$ cat config.mk
export PLATFORM = ihp-sg13g2
export DESIGN_NAME = sisc_fetch_unit_flat
export DESIGN_NICKNAME = d
export VERILOG_FILES = /design/src/rtl/sisc_fetch_unit_if.sv /design/src/rtl/sisc_fetch_unit.sv /design/src/flat_wrapper.sv
export SDC_FILE = /design/constraint.sdc
export NUM_CORES = 1
export LEC_CHECK = 0
export BUFFER_PORTS_ARGS = -buffer_cell sg13g2_buf_2
export CAP_MARGIN = 20
export CORE_MARGIN = 20
export CORE_UTILIZATION = 55
export CTS_BUF_LIST = sg13g2_buf_4
export CTS_CLUSTER_SIZE = 8
export DETAILED_ROUTE_END_ITERATION = 10
export PLACE_DENSITY = 0.83
export SETUP_SLACK_MARGIN = 0.5
export SLEW_MARGIN = 20
export SYNTH_ARGS = -nofsm -noshare
export SYNTH_HDL_FRONTEND = slang
export SYNTH_SLANG_ARGS = --single-unit
$ cat constraint.sdc
create_clock -name clk -period 2.8 [get_ports clk]
set_input_delay 0.42 -clock clk [delete_from_list [all_inputs] [get_ports clk]]
set_output_delay 0.42 -clock clk [all_outputs]
set_load 0.005 [all_outputs]
$ cat src/rtl/sisc_fetch_unit_if.sv
`default_nettype none
// ============================================================================
// Module      : sisc_fetch_unit_if
// Description : Instruction-memory read handshake between the SISC fetch
//               stage (master) and instruction memory (slave).
//               imem_req   - read request, held until ack or abort
//               imem_addr  - word address, stable while imem_req is high
//               imem_ack   - imem_rdata is valid this cycle
//               imem_rdata - instruction word
// Revision    : 1.0 - initial release
// ============================================================================
interface sisc_fetch_unit_if #(
  parameter int ADDR_W = 16,
  parameter int DATA_W = 32
);
  logic              imem_req;
  logic [ADDR_W-1:0] imem_addr;
  logic              imem_ack;
  logic [DATA_W-1:0] imem_rdata;

  modport master (
    output imem_req,
    output imem_addr,
    input  imem_ack,
    input  imem_rdata
  );

  modport slave (
    input  imem_req,
    input  imem_addr,
    output imem_ack,
    output imem_rdata
  );
endinterface
`default_nettype wire

$ cat src/rtl/sisc_fetch_unit.sv
`default_nettype none
// ============================================================================
// Module      : sisc_fetch_unit
// Description : SISC instruction-fetch stage. Owns the PC and the instruction
//               register, runs the instruction-memory handshake with a wait
//               timeout, and applies the control FSM's PC sequencing/branch
//               controls.
// Ports       : clk, rst_f            - clock, async active-low reset
//               ir_load               - start a fetch at the current PC
//               pc_write/pc_sel/br_sel- PC update controls
//               imem (master modport) - instruction-memory handshake
//               instr/opcode/mm/imm   - IR contents and its fields
//               pc_out                - current PC
//               fetch_busy            - a fetch is outstanding
//               fetch_err             - sticky fetch-timeout flag
// Revision    : 1.0 - initial release
// ============================================================================
module sisc_fetch_unit #(
  parameter int ADDR_W  = 16,
  parameter int DATA_W  = 32,
  parameter int TIMEOUT = 15
) (
  input  wire logic              clk,
  input  wire logic              rst_f,
  input  wire logic              ir_load,
  input  wire logic              pc_write,
  input  wire logic              pc_sel,
  input  wire logic              br_sel,
  sisc_fetch_unit_if.master      imem,
  output logic [DATA_W-1:0]      instr,
  output logic [3:0]             opcode,
  output logic [3:0]             mm,
  output logic [15:0]            imm,
  output logic [ADDR_W-1:0]      pc_out,
  output logic                   fetch_busy,
  output logic                   fetch_err
);

  typedef enum logic [0:0] {
    IDLE = 1'b0,
    REQ  = 1'b1
  } state_t;

  // Counter value on the last permitted wait cycle; a missing ack on that
  // cycle aborts the fetch.
  localparam logic [7:0] LAST_WAIT = 8'(TIMEOUT - 1);

  state_t            state;
  logic [7:0]        wait_cnt;
  logic [ADDR_W-1:0] pc;
  logic [ADDR_W-1:0] pc_next;
  logic [ADDR_W-1:0] imm_sext;
  logic [DATA_W-1:0] ir;
  logic              req;
  logic [ADDR_W-1:0] addr;
  logic              busy;
  logic              err;

  // Branch immediates always come from the current IR.
  assign imm      = ir[15:0];
  assign opcode   = ir[31:28];
  assign mm       = ir[27:24];
  assign instr    = ir;
  assign pc_out   = pc;
  assign imm_sext = ADDR_W'($signed(imm));

  always_comb begin
    pc_next = pc + ADDR_W'(1);
    if (pc_sel) begin
      if (br_sel) pc_next = ADDR_W'(imm);
      else        pc_next = pc + imm_sext;
    end
  end

  always_ff @(posedge clk or negedge rst_f) begin
    if (!rst_f) begin
      state    <= IDLE;
      wait_cnt <= '0;
      pc       <= '0;
      ir       <= '0;
      req      <= 1'b0;
      addr     <= '0;
      busy     <= 1'b0;
      err      <= 1'b0;
    end else begin
      // PC update is independent of fetch state; a same-cycle fetch latches
      // the pre-update PC because both use the old register value.
      if (pc_write) pc <= pc_next;

      case (state)
        IDLE: begin
          if (ir_load) begin
            addr     <= pc;
            req      <= 1'b1;
            busy     <= 1'b1;
            wait_cnt <= '0;
            state    <= REQ;
          end
        end
        REQ: begin
          // Ack has priority over the timeout on the final wait cycle.
          if (imem.imem_ack) begin
            ir    <= imem.imem_rdata;
            req   <= 1'b0;
            busy  <= 1'b0;
            state <= IDLE;
          end else if (wait_cnt == LAST_WAIT) begin
            ir       <= '0;
            err      <= 1'b1;
            req      <= 1'b0;
            busy     <= 1'b0;
            wait_cnt <= wait_cnt + 8'd1;
            state    <= IDLE;
          end else begin
            wait_cnt <= wait_cnt + 8'd1;
          end
        end
        default: state <= IDLE;
      endcase
    end
  end

  assign imem.imem_req  = req;
  assign imem.imem_addr = addr;
  assign fetch_busy     = busy;
  assign fetch_err      = err;

endmodule
`default_nettype wire

$ cat src/flat_wrapper.sv
// flat-port wrapper written by rule: the top's interface ports become plain ports
module sisc_fetch_unit_flat 
#(
  parameter int ADDR_W  = 16,
  parameter int DATA_W  = 32,
  parameter int TIMEOUT = 15
)
  (clk, rst_f, ir_load, pc_write, pc_sel, br_sel, instr, opcode, mm, imm, pc_out, fetch_busy, fetch_err, imem_imem_req, imem_imem_addr, imem_imem_ack, imem_imem_rdata);
  sisc_fetch_unit_if #(.ADDR_W(ADDR_W), .DATA_W(DATA_W)) imem_i ();
  input  wire logic clk;
  input  wire logic rst_f;
  input  wire logic ir_load;
  input  wire logic pc_write;
  input  wire logic pc_sel;
  input  wire logic br_sel;
  output logic [DATA_W-1:0] instr;
  output logic [3:0] opcode;
  output logic [3:0] mm;
  output logic [15:0] imm;
  output logic [ADDR_W-1:0] pc_out;
  output logic fetch_busy;
  output logic fetch_err;
  output wire logic [$bits(imem_i.imem_req)-1:0] imem_imem_req;
  output wire logic [$bits(imem_i.imem_addr)-1:0] imem_imem_addr;
  input wire logic [$bits(imem_i.imem_ack)-1:0] imem_imem_ack;
  input wire logic [$bits(imem_i.imem_rdata)-1:0] imem_imem_rdata;
  assign imem_imem_req = imem_i.imem_req;
  assign imem_imem_addr = imem_i.imem_addr;
  assign imem_i.imem_ack = imem_imem_ack;
  assign imem_i.imem_rdata = imem_imem_rdata;
  sisc_fetch_unit #(.ADDR_W(ADDR_W), .DATA_W(DATA_W), .TIMEOUT(TIMEOUT)) u_core (.clk(clk), .rst_f(rst_f), .ir_load(ir_load), .pc_write(pc_write), .pc_sel(pc_sel), .br_sel(br_sel), .imem(imem_i), .instr(instr), .opcode(opcode), .mm(mm), .imm(imm), .pc_out(pc_out), .fetch_busy(fetch_busy), .fetch_err(fetch_err));
endmodule
==> flow_metrics.env, run 1 <==
export IMPL_status="complete, but fails checks"
export IMPL_violations="fanout limit"
export IMPL_wirelength_mm=17.5
export IMPL_synth_cells=530
export IMPL_whs_path_depth=2
export IMPL_worstReg2RegStart="u_core.pc_out[0]$_DFFE_PN0P_"
export IMPL_antenna_found_initial=0
export IMPL_grt_pass1_wl_mm=27.5
export IMPL_layout_cells_non_filler=662
export IMPL_diodes=0
export IMPL_critical_path_required_ns=2.97
export IMPL_nWellTaps=0
export IMPL_drive_above_1_share_pct=23.1
export IMPL_io_pins=130
export IMPL_cp_end_kind="register"
export IMPL_dr_total_vias=4164
export IMPL_finalWorstSetupSlack_ns=0.659
export IMPL_grt_max_degree=17
export IMPL_fin_util_pct=65.0
export IMPL_holdWs_ns=0.285
export IMPL_ir_worst_vdd_mv=9.89
export IMPL_synth_compound_area_share_pct=17.8
export IMPL_reg2reg_depth=13
export IMPL_port_buffers=129
export IMPL_grt_overflow_total=0
export IMPL_dr_pass1_iters=5
export IMPL_fmax_mhz=467
export IMPL_cts_tree="done"
export IMPL_dieArea_mm2=0.0259
export IMPL_rsz0062_at_grt="false"
export IMPL_clock_latency_ns=0.29
export IMPL_hp_start="u_core.imem.imem_addr[10]$_DFFE_PN0P_"
export IMPL_cp_start_kind="register"
export IMPL_total_power_mw=3.86
export IMPL_synth_yosys_seq_area_share_pct=45.6
export IMPL_gp_congestion=0.617
export IMPL_numCtsBuffers=17
export IMPL_p_per_area_mw_per_mm2=421
export IMPL_drc=0
export IMPL_yosysWarningCount=1
export IMPL_cts_root_buffer="buf_4"
export IMPL_clk_pin_slew_ns=0.04
export IMPL_area_growth_pct=13.8
export IMPL_timing_rr_end="u_core.pc_out[15]$_DFFE_PN0P_"
export IMPL_hold_violations=0
export IMPL_fin_area_mm2=0.00917
export IMPL_synth_area_leaders="dfrbpq_1, a22oi_1, buf_1"
export IMPL_synth_seq_cells=75
export IMPL_cp_startpoint="u_core.pc_out[0]$_DFFE_PN0P_"
export IMPL_finalCritPeriodShare_pct=76.5
export IMPL_synthMuxAreaShare_pct=2.97
export IMPL_r2r_slack_ns=0.66
export IMPL_rows=31
export IMPL_yosys_area_share_simple_pct=15.4
export IMPL_drv_fanout=1
export IMPL_die_x_um=161
export IMPL_crit_path_max_fanout=7
export IMPL_drtIter0Drc=372
export IMPL_placed_cells=639
export IMPL_pre_cts_slack_ns=0.688
export IMPL_period_minus_slack_ns=2.14
export IMPL_synth_xor_xnor_area_share_pct=5.58
export IMPL_synthesis_area_mm2=0.00806
export IMPL_dp_hpwl_mm=14.0
export IMPL_grt_pass1_vias=4157
export IMPL_synth_cell_type_count=33
export IMPL_whs_endpoint="u_core.imem.imem_addr[10]$_DFFE_PN0P_"
export IMPL_path_class="reg -> reg"
export IMPL_synth_top_area_share_pct=45.6
export IMPL_power_leakage_nw=362
export IMPL_clock_skew_ns=0.00840
export IMPL_worst_pin_slew_ns=0.304
export IMPL_clockBufferDepth=2
export IMPL_antenna_left=0
export IMPL_core_mm2=0.0141
export IMPL_start_util_pct=57.1
export IMPL_synth_comb_area_leader="compound AO/OA/AOI/OAI gates"
export IMPL_syn_nets=569
export IMPL_synth_area_leader_cell="dfrbpq_1"
export IMPL_final_nets=698
export IMPL_die_h_um=161
export IMPL_setup_viol=0
export IMPL_grt_total_usage_pct=9.22
export IMPL_cts_sinks=75
export IMPL_relSlewSlack_pct=87.9
export IMPL_cp_arrival_ns=2.31
export IMPL_hp_class="reg -> reg"
export IMPL_timing_setup_tns_ns=0
export IMPL_slew_violations=0
export IMPL_cts_max_level=4
export IMPL_postPlaceCellArea_mm2=0.00889
export IMPL_avgSynthCellArea_um2=15.2
export IMPL_post_drt_via_cell_ratio=6.29
export IMPL_routedWlPerCell_um=26.5
export IMPL_max_cap_viol_count=0
export IMPL_cts_hold_buffers=0
critical path, stage by stage (launching register included):
cell	delay [ns]
dfrbpq_1	0.23
buf_1	0.17
a21o_1	0.15
a221oi_1	0.09
o21ai_1	0.19
a22oi_1	0.17
or4_1	0.26
nand4_1	0.06
a22oi_1	0.08
nor3_2	0.14
a221oi_1	0.13
o21ai_1	0.16
nand4_1	0.14
nand3b_1	0.07
power breakdown:
group	internal (mW)	switching (mW)
registers	1.86	0.195
logic	0.628	0.697
clock network	0.226	0.249
total	2.72	1.14
synthesized netlist by cell type:
cell type   n
a21o_1     10
nor2b_1     4
and2_2      2
nor3_2      2
or4_1       2
buf_4       7
a221oi_1    2
nand2_1    32
nand2b_1    7
nand3_1    19
a21oi_1    34
buf_1      57
mux2_2      2
or3_1       6
buf_16      2
and3_1      4
nor3_1      9
xor2_1     13
nor4_1      1
mux2_1     11
dfrbpq_1   75
o21ai_1    45
buf_8       4
xnor2_1    18
a22oi_1    52
nand4_1     7
buf_2       1
inv_1      56
nand3b_1    1
and2_1      5
nor2_1     35
nor2_2      1
or2_1       4
state kept, by name, summed over array words and instances, names as in the netlist:
signal                 flops
u_core.fetch_err           1
u_core.imem.imem_addr     16
u_core.imem.imem_req       1
u_core.instr              32
u_core.pc_out             16
u_core.state               1
u_core.wait_cnt            8
how the worst max path moves through the flow:
stage                                          to  depth (start not counted)  slack (ns)
finish              u_core.pc_out[15]$_DFFE_PN0P_                         13        0.66
global route        u_core.pc_out[14]$_DFFE_PN0P_                         13        0.51
CTS                 u_core.pc_out[14]$_DFFE_PN0P_                         13        0.68
detailed placement  u_core.pc_out[15]$_DFFE_PN0P_                         13        0.69
floorplan           u_core.pc_out[14]$_DFFE_PN0P_                         14        0.95
global placement    u_core.pc_out[14]$_DFFE_PN0P_                         13        0.76
what timing repair did:
action / in CTS / in global routing
setup endpoints to repair: 0 / 2
gates resized for setup: 0 / 0
setup buffers: 0 / 1
cell families after synthesis:
kind of cell / count (synthesis)
multiplexers: 13
buffers and inverters: 127
flip-flops: 75
XOR/XNOR: 31
AND/OR/NAND/NOR: 141
AO/OA/AOI/OAI: 143
per-layer routing:
metal   wire length [um]  track usage [%]  vias to the layer above
Metal1                 -                -                     2097
Metal2              8260             22.0                     1919
Metal3              8480             15.5                      146
Metal4               771            0.210                        2
Metal5                 9                0                        -
cells in the final DEF (no fill, tap or decap), drive strengths merged, types with 10 or more instances in the layout:
| cell | n |
|---|---|
| a21o | 10 |
| a21oi | 34 |
| a22oi | 52 |
| buf | 198 |
| dfrbpq | 75 |
| inv | 61 |
| mux2 | 13 |
| nand2 | 32 |
| nand3 | 19 |
| nor2 | 36 |
| nor3 | 11 |
| o21ai | 45 |
| xnor2 | 18 |
| xor2 | 13 |
area by class of cell:
cell class | instances | area (um2)
fillers | 725 | 4950
flip-flops and latches | 75 | 3670
multi-input cells | 328 | 3370
repair buffers | 181 | 1550
inverters | 56 | 305
clock buffers | 17 | 247
clock inverters | 5 | 27.2
No activity file was read; power rests on OpenSTA's default activity.
==> inputs of run 2 (changes only) <==
Clock period 2.8 ns to 2 ns, I/O delays scaled along.
==> run 2 against run 1 <==
- the flow still finishes with violations (fanout limit)
- count of clock-buffer cells in the layout is the same
- highest routed layer is now Metal4
- via count is 4.1% higher
- clock skew down 0.00085 ns
- largest power group unchanged
- setup slack got worse by 0.54 ns
- final area rose by 4.4%
- flip-flop and latch count unchanged
- critical path type unchanged
- largest cell class unchanged
==> flow_metrics.env, run 2 (synthesis gave the netlist of run 1 again) <==
export IMPL_cts_max_level=4
export IMPL_largest_register_ffs=32
export IMPL_drtIter0Drc=304
export IMPL_routedWlPerCell_um=26.2
export IMPL_worst_pin_slew_ns=0.295
export IMPL_antenna_found_initial=0
export IMPL_cts_sinks=75
export IMPL_p_per_area_mw_per_mm2=592
export IMPL_relSlewSlack_pct=88.2
export IMPL_diodes=0
export IMPL_drv_fanout=1
export IMPL_final_nets=734
export IMPL_pre_cts_slack_ns=0.0792
export IMPL_placed_cells=646
export IMPL_routedLengthmetal2_mm=9.29
export IMPL_dr_total_vias=4334
export IMPL_die_h_um=161
export IMPL_clock_latency_ns=0.29
export IMPL_grt_pass1_wl_mm=28.2
export IMPL_final_cell_mix="buf_2, buf_1, inv_1, dfrbpq_1, a22oi_1"
export IMPL_gp_congestion=0.588
export IMPL_start_util_pct=57.1
export IMPL_grt_max_degree=17
export IMPL_wirelength_mm=18.5
export IMPL_crit_family="compound AO/OA/AOI/OAI gates"
export IMPL_fin_util_pct=67.8
export IMPL_fmax_mhz=533
export IMPL_antenna_left=0
export IMPL_cp_start_kind="register"
export IMPL_mostFrequentLayoutCell="buf_2"
export IMPL_cts_tree="done"
export IMPL_setup_viol=0
export IMPL_finalCritPeriodShare_pct=93.9
export IMPL_numCtsBuffers=17
export IMPL_critPathBufInv=0
export IMPL_dp_hpwl_mm=14.5
export IMPL_cp_end_kind="register"
export IMPL_grt_pass1_vias=4200
export IMPL_post_drt_via_cell_ratio=6.12
export IMPL_violations="fanout limit"
export IMPL_wl_metal3_mm=8.47
export IMPL_hold_violations=0
export IMPL_wl_metal4_um=756
export IMPL_drive_above_1_share_pct=25.6
export IMPL_ir_worst_vdd_mv=7.32
export IMPL_rows=31
export IMPL_path_cells="a21o_1, a221oi_1, o21ai_1, a22oi_1, or4_1, nand4_1, a22oi_1, nor3_2, a221oi_1, or3_1, nand4_1, nand3b_1"
export IMPL_slew_violations=0
export IMPL_dieArea_mm2=0.0259
export IMPL_period_minus_slack_ns=1.88
export IMPL_port_buffers=129
export IMPL_status="complete, but fails checks"
export IMPL_cts_root_buffer="buf_4"
export IMPL_r2r_slack_ns=0.12
export IMPL_core_mm2=0.0141
export IMPL_cp_slowest_cell="a221oi_1"
export IMPL_max_cap_viol_count=0
export IMPL_nWellTaps=0
export IMPL_grt_total_usage_pct=9.44
export IMPL_hp_class="in -> reg"
export IMPL_grt_overflow_total=0
export IMPL_clock_skew_ns=0.00755
export IMPL_io_pins=130
export IMPL_critical_path_required_ns=2.16
export IMPL_layout_cells_non_filler=708
export IMPL_crit_path_max_fanout=5
export IMPL_area_growth_pct=18.8
export IMPL_finalWorstSetupSlack_ns=0.122
export IMPL_path_class="reg -> reg"
export IMPL_slowest_delay_ns=0.24
export IMPL_rsz0062_at_grt="true"
export IMPL_die_x_um=161
export IMPL_clockBufferDepth=2
export IMPL_cp_arrival_ns=2.04
export IMPL_power_leakage_nw=338
export IMPL_drc=0
export IMPL_cts_hold_buffers=0
export IMPL_dr_pass1_iters=4
export IMPL_clk_pin_slew_ns=0.05
[run 2: final cells by class]
class | instances | area [um2]
flip-flops and latches | 75 | 3690
clock inverters | 15 | 81.6
inverters | 56 | 307
fillers | 701 | 4540
clock buffers | 17 | 247
repair buffers | 217 | 1820
multi-input cells | 328 | 3440
[run 2: worst min-delay path: stages]
cell     delay (ns)
buf_2          0.06
a22oi_1        0.05
inv_1          0.03
[run 2: path summary, 6_finish.rpt]
check,cells after the start,end,start
setup / recovery,12,u_core.pc_out[15]$_DFFE_PN0P_,u_core.pc_out[0]$_DFFE_PN0P_
hold / removal,3,u_core.instr[8]$_DFFE_PN0P_,imem_imem_rdata[8]
min in group asynchronous,1,u_core.wait_cnt[1]$_DFFE_PN0P_,rst_f
max in group asynchronous,3,u_core.pc_out[13]$_DFFE_PN0P_,rst_f
hold reg to reg,2,u_core.imem.imem_addr[13]$_DFFE_PN0P_,u_core.imem.imem_addr[13]$_DFFE_PN0P_
setup reg to reg,12,u_core.pc_out[15]$_DFFE_PN0P_,u_core.pc_out[0]$_DFFE_PN0P_
[run 2: report_power, final]
group / total (mW) / internal, mW / switching (mW)
sequential: 2.90 / 2.62 / 0.279
combinational: 2.08 / 0.994 / 1.09
clock: 0.690 / 0.332 / 0.358
[run 2: timing repair]
action	4_1_cts	5_1_grt
resized for setup	4	17
setup buffers	18	12
cloned	0	0
pin swaps	25	23
setup endpoints to repair	11	36
[run 2: routing by layer]
| layer | part of all wire [%] | vias up | global-route usage (%) |
|---|---|---|---|
| Metal1 | - | 2173 | - |
| Metal2 | 50 | 1993 | 23.2 |
| Metal3 | 46 | 168 | 15.4 |
| Metal4 | 4.1 | 0 | 0 |
| Metal5 | 0 | - | 0 |
[run 2: metrics by stage]
stage               setup TNS [ns]  power, mW  hold slack (ns)  area, um2
floorplan                        0       4.19            0.270       8090
global placement                 0       4.72            0.270       8960
detailed placement               0       4.81            0.277       8960
CTS                              0       5.59            0.166       9430
global route               -0.0435       5.99            0.144       9580
finish                           0       5.67            0.187       9580
==> inputs of run 3 (changes only) <==
Clock period 2 ns to 2.2 ns, I/O delays scaled along.
==> run 3 against run 2 <==
- the flow still finishes with violations (fanout limit)
- final cell count rose by 2.4%
- sequential share of layout area decreased by 0.52 points
- via count rose by 1.5%
- routed wire length is 2.8% higher
- first-iteration DRC count increased by 5.6%
- clock skew grew 0.0012 ns
- total power decreased by 7.6%
- register-to-register slack lost 0.02 ns
- largest power group unchanged
==> flow_metrics.env, run 3 (synthesis gave the netlist of run 1 again) <==
export IMPL_status="complete, but fails checks"
export IMPL_violations="fanout limit"
export IMPL_r2r_slack_ns=0.1
export IMPL_final_cell_mix="buf_2, buf_1, inv_1, dfrbpq_1, a22oi_1"
export IMPL_grt_max_degree=17
export IMPL_diodes=0
export IMPL_path_class="reg -> reg"
export IMPL_cp_endpoint="u_core.pc_out[3]$_DFFE_PN0P_"
export IMPL_mostFrequentLayoutCell="buf_2"
export IMPL_clockBufferDepth=2
export IMPL_grtUsagemetal2_pct=23.8
export IMPL_core_mm2=0.0141
export IMPL_port_buffers=129
export IMPL_numCtsBuffers=17
export IMPL_cts_root_buffer="buf_4"
export IMPL_slowest_delay_ns=0.21
export IMPL_rows=31
export IMPL_rsz0062_at_grt="true"
export IMPL_period_minus_slack_ns=2.10
export IMPL_dr_pass1_iters=4
export IMPL_antenna_found_initial=0
export IMPL_max_cap_viol_count=0
export IMPL_antenna_left=0
export IMPL_wl_metal3_mm=8.28
export IMPL_io_pins=130
export IMPL_total_power_mw=5.24
export IMPL_cp_startpoint="u_core.pc_out[0]$_DFFE_PN0P_"
export IMPL_cp_arrival_ns=2.27
export IMPL_power_leakage_nw=338
export IMPL_dp_hpwl_mm=14.1
export IMPL_area_growth_pct=20.4
export IMPL_relSlewSlack_pct=79.3
export IMPL_grt_pass1_wl_mm=28.2
export IMPL_cts_hold_buffers=0
export IMPL_multi_input_area_mm2=0.00342
export IMPL_grt_overflow_total=0
export IMPL_worstReg2RegStart="u_core.pc_out[0]$_DFFE_PN0P_"
export IMPL_setup_viol=0
export IMPL_drv_fanout=1
export IMPL_ir_worst_vdd_mv=6.29
export IMPL_clk_pin_slew_ns=0.05
export IMPL_die_h_um=161
export IMPL_gr_usage_metal3_pct=14.5
export IMPL_crit_path_max_fanout=5
export IMPL_critPathBufInv=13
export IMPL_cp_depth=20
export IMPL_grt_pass1_vias=4193
export IMPL_routedWlPerCell_um=26.2
export IMPL_timing_rr_end="u_core.pc_out[3]$_DFFE_PN0P_"
export IMPL_largest_register_ffs=32
export IMPL_critical_path_required_ns=2.37
export IMPL_die_x_um=161
export IMPL_path_cells="a21o_1, a221oi_1, buf_1, buf_1, buf_1, buf_1, buf_1, buf_1, buf_2, buf_1, buf_1, buf_1, buf_2, buf_1, buf_2, nor2_2, xnor2_1, a21oi_1, o21ai_1, a22oi_1"
export IMPL_cts_sinks=75
export IMPL_drc=0
export IMPL_fmax_mhz=476
export IMPL_cp_start_kind="register"
export IMPL_cts_tree="done"
export IMPL_fill_cells=676
export IMPL_wl_metal4_mm=1.28
export IMPL_clock_latency_ns=0.30
export IMPL_dr_total_vias=4400
export IMPL_cts_max_level=4
export IMPL_nWellTaps=0
export IMPL_wirelength_mm=19.0
export IMPL_post_drt_via_cell_ratio=6.07
export IMPL_clock_skew_ns=0.00878
export IMPL_cp_slowest_cell="dfrbpq_2"
export IMPL_slew_violations=0
export IMPL_gp_congestion=0.615
export IMPL_routedLengthmetal2_mm=9.46
export IMPL_hold_violations=0
export IMPL_grt_total_usage_pct=9.47
export IMPL_dieArea_mm2=0.0259
export IMPL_start_util_pct=57.1
export IMPL_cp_end_kind="register"
export IMPL_drtIter0Drc=321
export IMPL_cpMostUsedCell="buf_1"
export IMPL_regArea_mm2=0.00368
export IMPL_timing_setup_tns_ns=0
export IMPL_drive_above_1_share_pct=24.6
export IMPL_use_metal4_pct=0.771
export IMPL_final_nets=751
export IMPL_p_per_area_mw_per_mm2=540
export IMPL_finalCritPeriodShare_pct=95.5
export IMPL_reg2reg_depth=20
export IMPL_crit_family="buffers and inverters"
export IMPL_busiest_layer="Metal2"
export IMPL_hp_class="in -> reg"
export IMPL_worst_pin_slew_ns=0.519
==> run 3: cell types whose count changed in the layout (fill, tap and decap cells not counted), moves of 2 or more <==
cell / change
nand2_1: +2
nand2_2: -2
buf_1: +11
buf_2: +4
dfrbpq_1: +2
a21oi_2: -3
buf_4: +2
dfrbpq_2: -2
a21oi_1: +3
==> run 3: worst min-delay path by stage <==
stage                                          start                                    end  slack, ns  cells past startpoint
2_1_floorplan  u_core.imem.imem_addr[10]$_DFFE_PN0P_  u_core.imem.imem_addr[10]$_DFFE_PN0P_       0.27                      2
3_3_place_gp   u_core.imem.imem_addr[12]$_DFFE_PN0P_  u_core.imem.imem_addr[12]$_DFFE_PN0P_       0.27                      2
3_5_place_dp    u_core.imem.imem_addr[1]$_DFFE_PN0P_   u_core.imem.imem_addr[1]$_DFFE_PN0P_       0.28                      2
4_1_cts                          imem_imem_rdata[21]           u_core.instr[21]$_DFFE_PN0P_       0.19                      3
5_1_grt                           imem_imem_rdata[8]            u_core.instr[8]$_DFFE_PN0P_       0.17                      3
6_report                         imem_imem_rdata[26]           u_core.instr[26]$_DFFE_PN0P_       0.21                      3
==> run 3: metal layers <==
metal / share of wire [%] / up-vias
Metal2: 50 / 1991
Metal1: - / 2207
Metal3: 44 / 202
Metal4: 6.7 / 0
Metal5: 0 / -
==> run 3: repair_timing <==
| action | CTS | global route |
|---|---|---|
| setup endpoints to repair | 9 | 13 |
| cloned | 0 | 0 |
| pin swaps | 26 | 19 |
| setup buffers | 38 | 11 |
| endpoints found under the hold margin | 0 | 0 |
| gates resized for setup | 6 | 12 |
==> run 3: power breakdown <==
part | internal [mW] | switching [mW] | total, mW
Combinational | 0.959 | 1.01 | 1.97
Sequential | 2.38 | 0.258 | 2.64
Clock | 0.302 | 0.334 | 0.636
Total | 3.64 | 1.60 | 5.24
==> run 3: layout make-up <==
type	count	share of cell area (%)
Timing Repair Buffer	234	20.3
Sequential cell	75	38.0
Inverter	56	3.14
Clock buffer	17	2.54
Clock inverter	15	0.842
Multi-Input combinational cell	328	35.3
==> run 3: through the flow <==
step	hold WS, ns	setup slack [ns]	util (%)	area (um2)	instances
final	0.208	0.0982	68.7	9700	725
after global routing	0.170	0.0478	68.7	9700	725
after CTS	0.194	0.372	67.8	9580	714
after detailed placement	0.277	0.218	63.4	8950	644
after global placement	0.271	0.311	63.4	8950	644
after floorplan	0.270	0.386	-	8090	530
==> run 3: worst min-delay path, stage by stage <==
cell,delay [ns]
buf_2,0.06
a22oi_1,0.05
inv_1,0.03
